File: config.mk
export PLATFORM = asap7
export DESIGN_NAME = fetch_unit
export DESIGN_NICKNAME = d
export VERILOG_FILES = /design/src/rtl/fetch_unit_pkg.sv /design/src/rtl/fetch_unit_fifo.sv /design/src/rtl/fetch_unit.sv
export SDC_FILE = /design/constraint.sdc
export NUM_CORES = 1
export LEC_CHECK = 0
export BUFFER_PORTS_ARGS = -buffer_cell BUFx4_ASAP7_75t_R
export CAP_MARGIN = 30
export CORE_MARGIN = 1
export CORE_UTILIZATION = 55
export CORNER = TC
export CTS_BUF_LIST = BUFx8_ASAP7_75t_R BUFx16f_ASAP7_75t_R
export DETAILED_ROUTE_END_ITERATION = 10
export PLACE_DENSITY_LB_ADDON = 0.3
export SKIP_LAST_GASP = 1
export SYNTH_ARGS = -nofsm -noshare
export SYNTH_HDL_FRONTEND = slang
export SYNTH_SLANG_ARGS = --single-unit
File: constraint.sdc
# times in ps, capacitances in fF
create_clock -name read_clk -period 1270 [get_ports read_clk]
set_input_delay 63.5 -clock read_clk [delete_from_list [all_inputs] [get_ports read_clk]]
set_output_delay 63.5 -clock read_clk [all_outputs]
set_load 10 [all_outputs]
File: src/rtl/fetch_unit_pkg.sv
// +----------------------------------------------------------------------+
// | fetch_unit_pkg : bus/address constants shared by the fetch front end  |
// | Rev 1.0                                                               |
// +----------------------------------------------------------------------+
`default_nettype none

`ifndef WORD
`define WORD 15:0
`endif
`ifndef RAM_START
`define RAM_START 16'h0000
`endif
`ifndef RAM_END
`define RAM_END 16'h8000
`endif

package fetch_unit_pkg;

    localparam int BUS_WORD_SIZE = 16;
    localparam int FETCH_DEPTH   = 4;

    localparam logic [BUS_WORD_SIZE-1:0] RAM_START_ADDR = `RAM_START;
    localparam logic [BUS_WORD_SIZE-1:0] RAM_END_ADDR   = `RAM_END;

endpackage

`default_nettype wire

File: src/rtl/fetch_unit_fifo.sv
// +----------------------------------------------------------------------+
// | fetch_fifo : DEPTH-entry prefetch FIFO with flush and async reset     |
// | Rev 1.0                                                               |
// +----------------------------------------------------------------------+
`default_nettype none

module fetch_fifo #(
    parameter int DEPTH = 4,
    parameter int WIDTH = 32
) (
    input  logic                     clk,
    input  logic                     reset,
    input  logic                     flush,
    input  logic                     push,
    input  logic                     pop,
    input  logic [WIDTH-1:0]         push_data,
    output logic [WIDTH-1:0]         head,
    output logic [$clog2(DEPTH):0]   count
);

    localparam int AW = $clog2(DEPTH);
    localparam int CW = AW + 1;

    logic [WIDTH-1:0] mem [DEPTH];
    logic [AW-1:0]    rd_ptr;
    logic [AW-1:0]    wr_ptr;

    // DEPTH is a power of two, so pointers wrap by plain overflow.
    always_ff @(posedge clk or posedge reset) begin
        if (reset) begin
            rd_ptr <= '0;
            wr_ptr <= '0;
            count  <= '0;
            for (int i = 0; i < DEPTH; i++) begin
                mem[i] <= '0;
            end
        end else if (flush) begin
            rd_ptr <= '0;
            wr_ptr <= '0;
            count  <= '0;
        end else begin
            if (push) begin
                mem[wr_ptr] <= push_data;
                wr_ptr      <= wr_ptr + 1'b1;
            end
            if (pop) begin
                rd_ptr <= rd_ptr + 1'b1;
            end
            count <= count + CW'(push) - CW'(pop);
        end
    end

    assign head = mem[rd_ptr];

endmodule

`default_nettype wire

File: src/rtl/fetch_unit.sv
// +----------------------------------------------------------------------+
// | fetch_unit : sequential instruction fetch with prefetch FIFO/jumps.   |
// | Optional macro FETCH_FAULT_EN adds a sticky fetch-range fault. Rev 1.0|
// +----------------------------------------------------------------------+
`default_nettype none

module fetch_unit
    import fetch_unit_pkg::*;
#(
    parameter int                   WORD_SIZE    = BUS_WORD_SIZE,
    parameter int                   DEPTH        = FETCH_DEPTH,
    parameter logic [WORD_SIZE-1:0] RESET_VECTOR = '0
`ifdef FETCH_FAULT_EN
    ,
    parameter logic [WORD_SIZE-1:0] FETCH_LO     = WORD_SIZE'(RAM_START_ADDR),
    parameter logic [WORD_SIZE-1:0] FETCH_HI     = WORD_SIZE'(RAM_END_ADDR)
`endif
) (
    input  logic                 reset,
    input  logic                 read_clk,
    output logic [WORD_SIZE-1:0] read_bus,
    output logic                 read_bus_en,
    input  logic                 bus_grant,
    input  logic [WORD_SIZE-1:0] data_bus,
    input  logic                 jump_en,
    input  logic [WORD_SIZE-1:0] jump_addr,
    output logic [WORD_SIZE-1:0] instr,
    output logic [WORD_SIZE-1:0] instr_addr,
    output logic                 instr_valid,
    input  logic                 instr_ready
`ifdef FETCH_FAULT_EN
    ,
    output logic                 fetch_fault
`endif
);

    localparam int CW = $clog2(DEPTH) + 1;

    logic [WORD_SIZE-1:0]   fetch_pc;
    logic [WORD_SIZE-1:0]   issued_addr;
    logic                   inflight;
    logic [CW-1:0]          count;
    logic [2*WORD_SIZE-1:0] head;
    logic [CW:0]            occupancy;
    logic                   pop;
    logic                   space_ok;
    logic                   attempt;
    logic                   issue;

    assign instr_valid = (count != '0);
    assign pop         = instr_valid & instr_ready;

    // The in-flight word already owns a slot, so it counts toward occupancy.
    assign occupancy = {1'b0, count} + (CW+1)'(inflight) - (CW+1)'(pop);
    assign space_ok  = (occupancy < (CW+1)'(DEPTH));
    assign attempt   = bus_grant & space_ok & ~jump_en;

`ifdef FETCH_FAULT_EN
    logic fault;
    logic in_range;

    assign in_range    = (fetch_pc >= FETCH_LO) && (fetch_pc < FETCH_HI);
    assign issue       = attempt & in_range & ~fault;
    assign fetch_fault = fault;

    always_ff @(posedge read_clk or posedge reset) begin
        if (reset) begin
            fault <= 1'b0;
        end else if (jump_en) begin
            fault <= 1'b0;
        end else if (attempt & ~in_range) begin
            fault <= 1'b1;
        end
    end
`else
    assign issue = attempt;
`endif

    always_ff @(posedge read_clk or posedge reset) begin
        if (reset) begin
            fetch_pc    <= RESET_VECTOR;
            issued_addr <= '0;
            inflight    <= 1'b0;
            read_bus_en <= 1'b0;
            read_bus    <= '0;
        end else if (jump_en) begin
            fetch_pc    <= jump_addr;
            inflight    <= 1'b0;
            read_bus_en <= 1'b0;
            read_bus    <= '0;
        end else if (issue) begin
            read_bus    <= fetch_pc;
            read_bus_en <= 1'b1;
            issued_addr <= fetch_pc;
            inflight    <= 1'b1;
            fetch_pc    <= fetch_pc + 1'b1;
        end else begin
            read_bus_en <= 1'b0;
            read_bus    <= '0;
            inflight    <= 1'b0;
        end
    end

    // A jump voids both the returning word and any same-cycle pop.
    fetch_fifo #(
        .DEPTH (DEPTH),
        .WIDTH (2*WORD_SIZE)
    ) u_fifo (
        .clk       (read_clk),
        .reset     (reset),
        .flush     (jump_en),
        .push      (inflight & ~jump_en),
        .pop       (pop & ~jump_en),
        .push_data ({data_bus, issued_addr}),
        .head      (head),
        .count     (count)
    );

    assign instr      = head[2*WORD_SIZE-1:WORD_SIZE];
    assign instr_addr = head[WORD_SIZE-1:0];

endmodule

`default_nettype wire

==> reports/metrics.cfg, run 1 <==
[clock_tree]
tritoncts_num_sinks = 184
cts-buffers-inserted = 17
clock_tree_from_tritoncts = built
cts_htree_levels = 4
cts_setup_buffers = 0
clk_pin_slew_worst_paths_ps = 15
clk_root_buffer_cell = BUFx8_ASAP7_75t_R
postCtsResizedCells = 0
cts-root-to-sink-buffers = 2
hold_buffer_count_at_cts = 0
clock_latency_ps = 80

[synthesis]
synth.cell_area_um2 = 136.3
synthDominantAreaCellType = DFFASRHQNx1_ASAP7_75t_R
synth_seq_area_share_pct = 51.19
yosys_warnings = 1
syn-mean-instance-area_um2 = 0.1524
synth_cell_type_count = 32
postSynth.asyncResetShare_pct = 100.0
synth_top_cells_by_count = 184 x DFFASRHQNx1_ASAP7_75t_R, 101 x NAND2x1_ASAP7_75t_R, 85 x OA21x2_ASAP7_75t_R, 78 x AND2x2_ASAP7_75t_R, 65 x AOI21x1_ASAP7_75t_R
postSynthRegisterBits = 184
dominant_cell_by_count_in_the_synthesized_netlist = DFFASRHQNx1_ASAP7_75t_R
synthTopCellsByArea = DFFASRHQNx1_ASAP7_75t_R 51%, NAND2x1_ASAP7_75t_R 6.5%, OA21x2_ASAP7_75t_R 6.4%, AOI21x1_ASAP7_75t_R 5.6%, AND2x2_ASAP7_75t_R 5.0%
yosysTopAreaCellShare_pct = 51.19
synth_cells = 894
synth_top_flop_cell = DFFASRHQNx1_ASAP7_75t_R

[timing]
final.min_clock_period_ps = 534.3
fin_setup_tns_ps = 0
worstMarginPinSlew_ps = 384.0
hold_viol = 0
relative_max_transition_margin_pct = -20.01
timing_max_transition_violations_final = 85
max_clock_freq_ghz = 1.872
setup_viol_count_final = 0
tcrit_tclk_final_pct = 42.07
rsz0062_at_grt = no
finalWorstSetupSlack_ps = 735.7
fin_worst_skew_ps = 7.273

[placed_design]
buffer_ports.inserted = 86
dp_hpwl_um = 1579
routabilityCongestion = 0.5386
place.detailed.instances = 1220
pre_cts_slack_ps = 773.7
post_dp_cell_area_um2 = 152.3

[critical_path]
crit_slowest_cell = DFFASRHQNx1_ASAP7_75t_R
worstPathBufferInverterCount = 3
worst-path-max-fanout = 50
crit_path_start_kind = flop
highest_cell_delay_on_the_worst_timing_path_ps = 140
setup_cp_type = flop to primary output
critPathArrivalTime_ps = 471
critical_path.endpoint_type = primary output
crit_required_ps = 1207
critical-path-top-delay-family = buffers and inverters
crit_path_cell_trace = BUFx3 -> BUFx24 -> NAND2x1 -> OA211x2 -> AO21x1 -> BUFx4

[die]
row_count = 57
boundaryPins = 87
horizontal_die_dimension_um = 17.74
design.core.area_um2 = 241.0
die_area_um2 = 314.7
initial_utilization_pct = 56.53
fp.dieH_um = 17.74

[power]
power_density_nw_per_um2 = 4812
switching_share_pct = 41.72
power.share.sequential_pct = 34.1
switching_power_uw = 324.2
peakVddDrop_uv = 2393
p_int_uw = 452.8
clockPowerShare_pct = 23.2
power.combinational.fraction_pct = 42.8
standby_leakage_power_uw = 0.1233

[layout]
fraction_of_layout_cells_with_a_size_suffix_above_1_pct = 35.12
area_added_between_synthesis_and_finish_pct = 18.52
utilization_pct = 67.01
antenna_cells_inserted = 0
layout.nets = 1164
fin_area_um2 = 161.5
final_instance_count_excl_fillers = 1253

[outcome]
violated_checks = slew limit
outcome = finished, violations left

[global_routing]
global_route_m2_utilization_pct = 23.82
grt_use_m3_pct = 19.53
gr-usage-m4_pct = 2.121
gr-max-usage-layer = M2
grt_pass1_wl_um = 4070
grt_overflow = 0
grt_usage_pct = 9.759
grt_max_degree = 113
first_global_vias = 8156

[drt]
drt_iter0_markers = 238
drt-pass1-iter-count = 4
vias_per_cell = 7.104
postRouteWirelength_um = 2489
drcViolationCount = 0
ant_nets = 0
mean_routed_wirelength_per_cell_um = 1.986
dr_total_vias = 8901

[flow_run]
drv_cap = 0

[worst_hold_path]
worstHoldPathType = input pin to async pin

-- cell usage in the layout, fill, tap and decap left out, types with 41 or more instances in the layout --
| cell | instances |
|---|---|
| NAND2x1_ASAP7_75t_R | 101 |
| OR2x2_ASAP7_75t_R | 51 |
| OA21x2_ASAP7_75t_R | 85 |
| DFFASRHQNx1_ASAP7_75t_R | 184 |
| BUFx4_ASAP7_75t_R | 86 |
| AND2x2_ASAP7_75t_R | 78 |
| OA211x2_ASAP7_75t_R | 41 |
| INVx1_ASAP7_75t_R | 56 |
| AOI21x1_ASAP7_75t_R | 65 |
| TIEHIx1_ASAP7_75t_R | 184 |
-- path summary, 6_finish.rpt --
| check | startpoint | slack (ps) | to | cells after the start |
|---|---|---|---|---|
| hold reg to reg | u_fifo.mem[64]$_DFFE_PP0P_ | 57 | u_fifo.mem[64]$_DFFE_PP0P_ | 1 |
| min in group read_clk | jump_addr[3] | 10 | fetch_pc[3]$_DFFE_PP0P_ | 2 |
| setup / recovery | u_fifo.rd_ptr[0]$_DFFE_PP0P_ | 736 | instr_addr[1] | 6 |
| max in group asynchronous | reset | 985 | u_fifo.mem[42]$_DFFE_PP0P_ | 4 |
| setup reg to reg | inflight$_DFF_PP0_ | 812 | issued_addr[8]$_DFFE_PP0P_ | 6 |
| hold / removal | reset | 9 | u_fifo.count[1]$_DFF_PP0_ | 2 |
-- power groups by stage --
| stage | Clock (uW) | Combinational, uW | Sequential (uW) |
|---|---|---|---|
| floorplan | 0 | 272 | 258 |
| global placement | 0 | 328 | 267 |
| detailed placement | 0 | 330 | 268 |
| CTS | 181 | 331 | 265 |
| global route | 187 | 344 | 268 |
| finish | 180 | 332 | 265 |
-- cells by family after synthesis --
logic type | synth area share [%]
XOR/XNOR | 1.177
other | 0.03210
flip-flops | 51.19
AND/OR/NAND/NOR | 19.56
adder cells (fa/ha/maj) | 0.1498
buffers and inverters | 5.639
AO/OA/AOI/OAI | 22.25
-- area by class of cell --
class | count | area (um^2)
Fill cell | 1220 | 79.52
Clock inverter | 15 | 3.485
Multi-Input combinational cell | 585 | 58.77
Timing Repair Buffer | 95 | 10.15
Inverter | 59 | 2.654
Tap cell | 114 | 3.324
Tie cell | 184 | 8.048
Clock buffer | 17 | 5.307
Sequential cell | 184 | 69.75
-- sequential cells by signal, indices dropped and copies added (netlist names) --
name	count
u_fifo.mem	128
u_fifo.wr_ptr	2
u_fifo.rd_ptr	2
issued_addr	16
read_bus	16
u_fifo.count	3
fetch_pc	16
inflight	1
-- layer usage --
metal | part of all wire [%] | wire length, um
M7 | 0 | 0
M2 | 37 | 910
M4 | 11 | 268
M3 | 50 | 1245
M5 | 2.6 | 64
M6 | 0 | 0
-- stage by stage --
stage                     hold slack (ps)  total power, uW
after floorplan                     55.35            529.6
after global placement              57.02            595.4
after detailed placement            57.73            598.5
after CTS                           11.64            777.5
after global routing                7.400            799.1
final                               8.666            777.1
(Power assumes the default switching activity.)
==> run 2: changes to the inputs <==
==> constraint.sdc (replaced) <==
# times in ps, capacitances in fF
create_clock -name read_clk -period 440 [get_ports read_clk]
set_input_delay 22 -clock read_clk [delete_from_list [all_inputs] [get_ports read_clk]]
set_output_delay 22 -clock read_clk [all_outputs]
set_load 10 [all_outputs]
==> reports/metrics.cfg, run 2 (synthesized netlist as in run 1, its figures left out) <==
[layout]
sequential_cell_area_um2 = 69.75  ; unchanged
multiInputGateArea_um2 = 58.77  ; unchanged
fillCellCount = 1205  ; -1.2%
final_instance_count_excl_fillers = 1324  ; +5.7%
layout.nets = 1235  ; +6.1%
fraction_of_layout_cells_with_a_size_suffix_above_1_pct = 38.76  ; +3.6 points
antenna_cells_inserted = 0  ; unchanged
area_added_between_synthesis_and_finish_pct = 20.85
max_flop_register = u_fifo.mem
largest_register_ff_count = 128  ; unchanged
layout.cells.most_common_list = 184 x DFFASRHQNx1_ASAP7_75t_R, 184 x TIEHIx1_ASAP7_75t_R, 101 x NAND2x1_ASAP7_75t_R
utilization_pct = 68.32  ; +1.3 points

[timing]
final.min_clock_period_ps = 401.6
worstMarginPinSlew_ps = 246.4  ; -137.6 ps
fin_setup_tns_ps = 0  ; unchanged
relative_max_transition_margin_pct = 22.99  ; +43 points
rsz0062_at_grt = no
setup_viol_count_final = 0  ; unchanged
timing_max_transition_violations_final = 0  ; -100%
tcrit_tclk_final_pct = 91.27
max_clock_freq_ghz = 2.490
fin_worst_skew_ps = 6.441  ; -0.8313 ps
fin_hold_ws_ps = 4.153  ; -4.513 ps
hold_viol = 0  ; unchanged

[power]
power_density_nw_per_um2 = 13480  ; +180%
p_int_uw = 1305  ; +190%
switching_power_uw = 914.6  ; +180%
peakVddDrop_uv = 5959  ; +150%
clockPowerShare_pct = 22.2  ; -1.0 points
power.combinational.fraction_pct = 43.7  ; +0.9 points
switching_share_pct = 41.20  ; -0.52 points
standby_leakage_power_uw = 0.1274  ; +3.4%
power.share.sequential_pct = 34.2  ; about the same

[placed_design]
routabilityCongestion = 0.5347  ; -0.72%
buffer_ports.inserted = 86  ; unchanged
place.detailed.instances = 1226  ; +0.49%
dp_hpwl_um = 1613  ; +2.2%

[critical_path]
rr_startpoint = inflight$_DFF_PP0_
highest_cell_delay_on_the_worst_timing_path_ps = 86  ; -54 ps
worst-path-max-fanout = 33  ; -34%
worstSetupEndpoint = instr_addr[13]
rr_endpoint = u_fifo.mem[9]$_DFFE_PP0P_
critPathArrivalTime_ps = 380  ; -91 ps
setup_cp_type = flop to primary output
cp-startpoint = u_fifo.rd_ptr[1]$_DFFE_PP0P_
reg2reg_setup_slack_ps = 98  ; -714 ps
crit_path_start_kind = flop
worst_reg_to_reg_path_cell_count = 5  ; -1
crit_slowest_cell = OA211x2_ASAP7_75t_R
crit_required_ps = 418  ; -788 ps
crit_path_cell_trace = INVx1 -> OA211x2 -> AO21x1 -> BUFx4
critical_path.endpoint_type = primary output

[flow_run]
drv_cap = 0  ; unchanged

[global_routing]
grt_max_degree = 104  ; -8.0%
grt_pass1_wl_um = 4261  ; +4.7%
grt_usage_pct = 10.19  ; +0.43 points
grt_overflow = 0  ; unchanged
first_global_vias = 8543  ; +4.7%

[clock_tree]
cts-root-to-sink-buffers = 2  ; unchanged
cts-buffers-inserted = 17  ; unchanged
cts_htree_levels = 4  ; unchanged
clk_root_buffer_cell = BUFx8_ASAP7_75t_R
clk_pin_slew_worst_paths_ps = 14  ; about the same
clock_tree_from_tritoncts = built
cts_setup_buffers = 0  ; unchanged
tritoncts_num_sinks = 184  ; unchanged
clock_latency_ps = 78  ; -2 ps

[die]
horizontal_die_dimension_um = 17.74  ; unchanged
initial_utilization_pct = 56.53  ; unchanged
die_area_um2 = 314.7  ; unchanged
row_count = 57  ; unchanged
boundaryPins = 87  ; unchanged
fp.dieH_um = 17.74  ; unchanged
design.core.area_um2 = 241.0  ; unchanged

[drt]
m3WireLength_um = 1339  ; +7.6%
wl_m2_um = 945  ; +3.8%
dr_wl_m4_um = 255  ; -4.9%
drt_iter0_markers = 273  ; +15%
drt-pass1-iter-count = 4  ; unchanged
drcViolationCount = 0  ; unchanged
vias_per_cell = 6.924  ; -2.5%
ant_nets = 0  ; unchanged
postRouteWirelength_um = 2605  ; +4.7%
mean_routed_wirelength_per_cell_um = 1.968  ; -0.95%
dr_total_vias = 9167  ; +3.0%

[worst_hold_path]
hold_start = jump_addr[0]
worstHoldPathType = input pin to flop

[outcome]
outcome = finished, final reports clean

==> run 2: cell count changes in the layout (fill, tap and decap cells not counted), sizes merged <==
cell,previous run,this run
INV,66,72
CKINVDC,8,1
BUF,112,184
==> run 2: routing by layer <==
metal	GRT usage, %	part of all wire, %
M7	0	0
M6	0	0
M5	2.394	2.5
M4	2.378	9.8
M3	20.54	51
M2	24.82	36
==> run 2: timing repair <==
item	4_1_cts	5_1_grt
hold endpoints to repair	124	1
resized for setup	0	0
hold buffers	65	1
==> run 2: final cells by class <==
class | count | area share (%)
clock buffer | 18 | 3.329
timing repair buffer | 166 | 9.209
inverter | 59 | 1.620
tap | 114 | 2.019
multi-input combinational | 585 | 35.69
tie | 184 | 4.888
clock inverter | 14 | 0.8766
sequential | 184 | 42.36
==> run 2: stage by stage <==
step / total power, uW / setup slack [ps] / area (um^2)
3_5_place_dp: 1726 / 112.4 / 152.9
5_1_grt: 2282 / 23.67 / 164.7
6_report: 2220 / 38.42 / 164.7
2_1_floorplan: 1526 / 120.4 / 144.3
4_1_cts: 2225 / 37.39 / 164.6
3_3_place_gp: 1718 / 116.3 / 152.9
==> run 2: power by group through the flow <==
stage	Clock [uW]	Combinational, uW	Sequential [uW]
after CTS	495	972	757
after floorplan	0	784	742
after global routing	510	1010	767
final	492	969	758
after detailed placement	0	960	767
after global placement	0	953	764
==> run 2: worst max-delay path, delay by kind of cell (launching register included) <==
kind                   cells  cell delay [ps]
buffers and inverters      2              117
DFF                        1               60
AOI/OAI and AO/OA          2              113
==> run 2: how the worst min path moves through the flow <==
stage | to | cells after the start | slack [ps]
global placement | fetch_pc[3]$_DFFE_PP0P_ | 2 | 55
floorplan | fetch_pc[5]$_DFFE_PP0P_ | 1 | 30
global route | fetch_pc[0]$_DFFE_PP0P_ | 4 | 1
finish | fetch_pc[0]$_DFFE_PP0P_ | 4 | 4
detailed placement | fetch_pc[8]$_DFFE_PP0P_ | 2 | 55
CTS | fetch_pc[0]$_DFFE_PP0P_ | 4 | 2
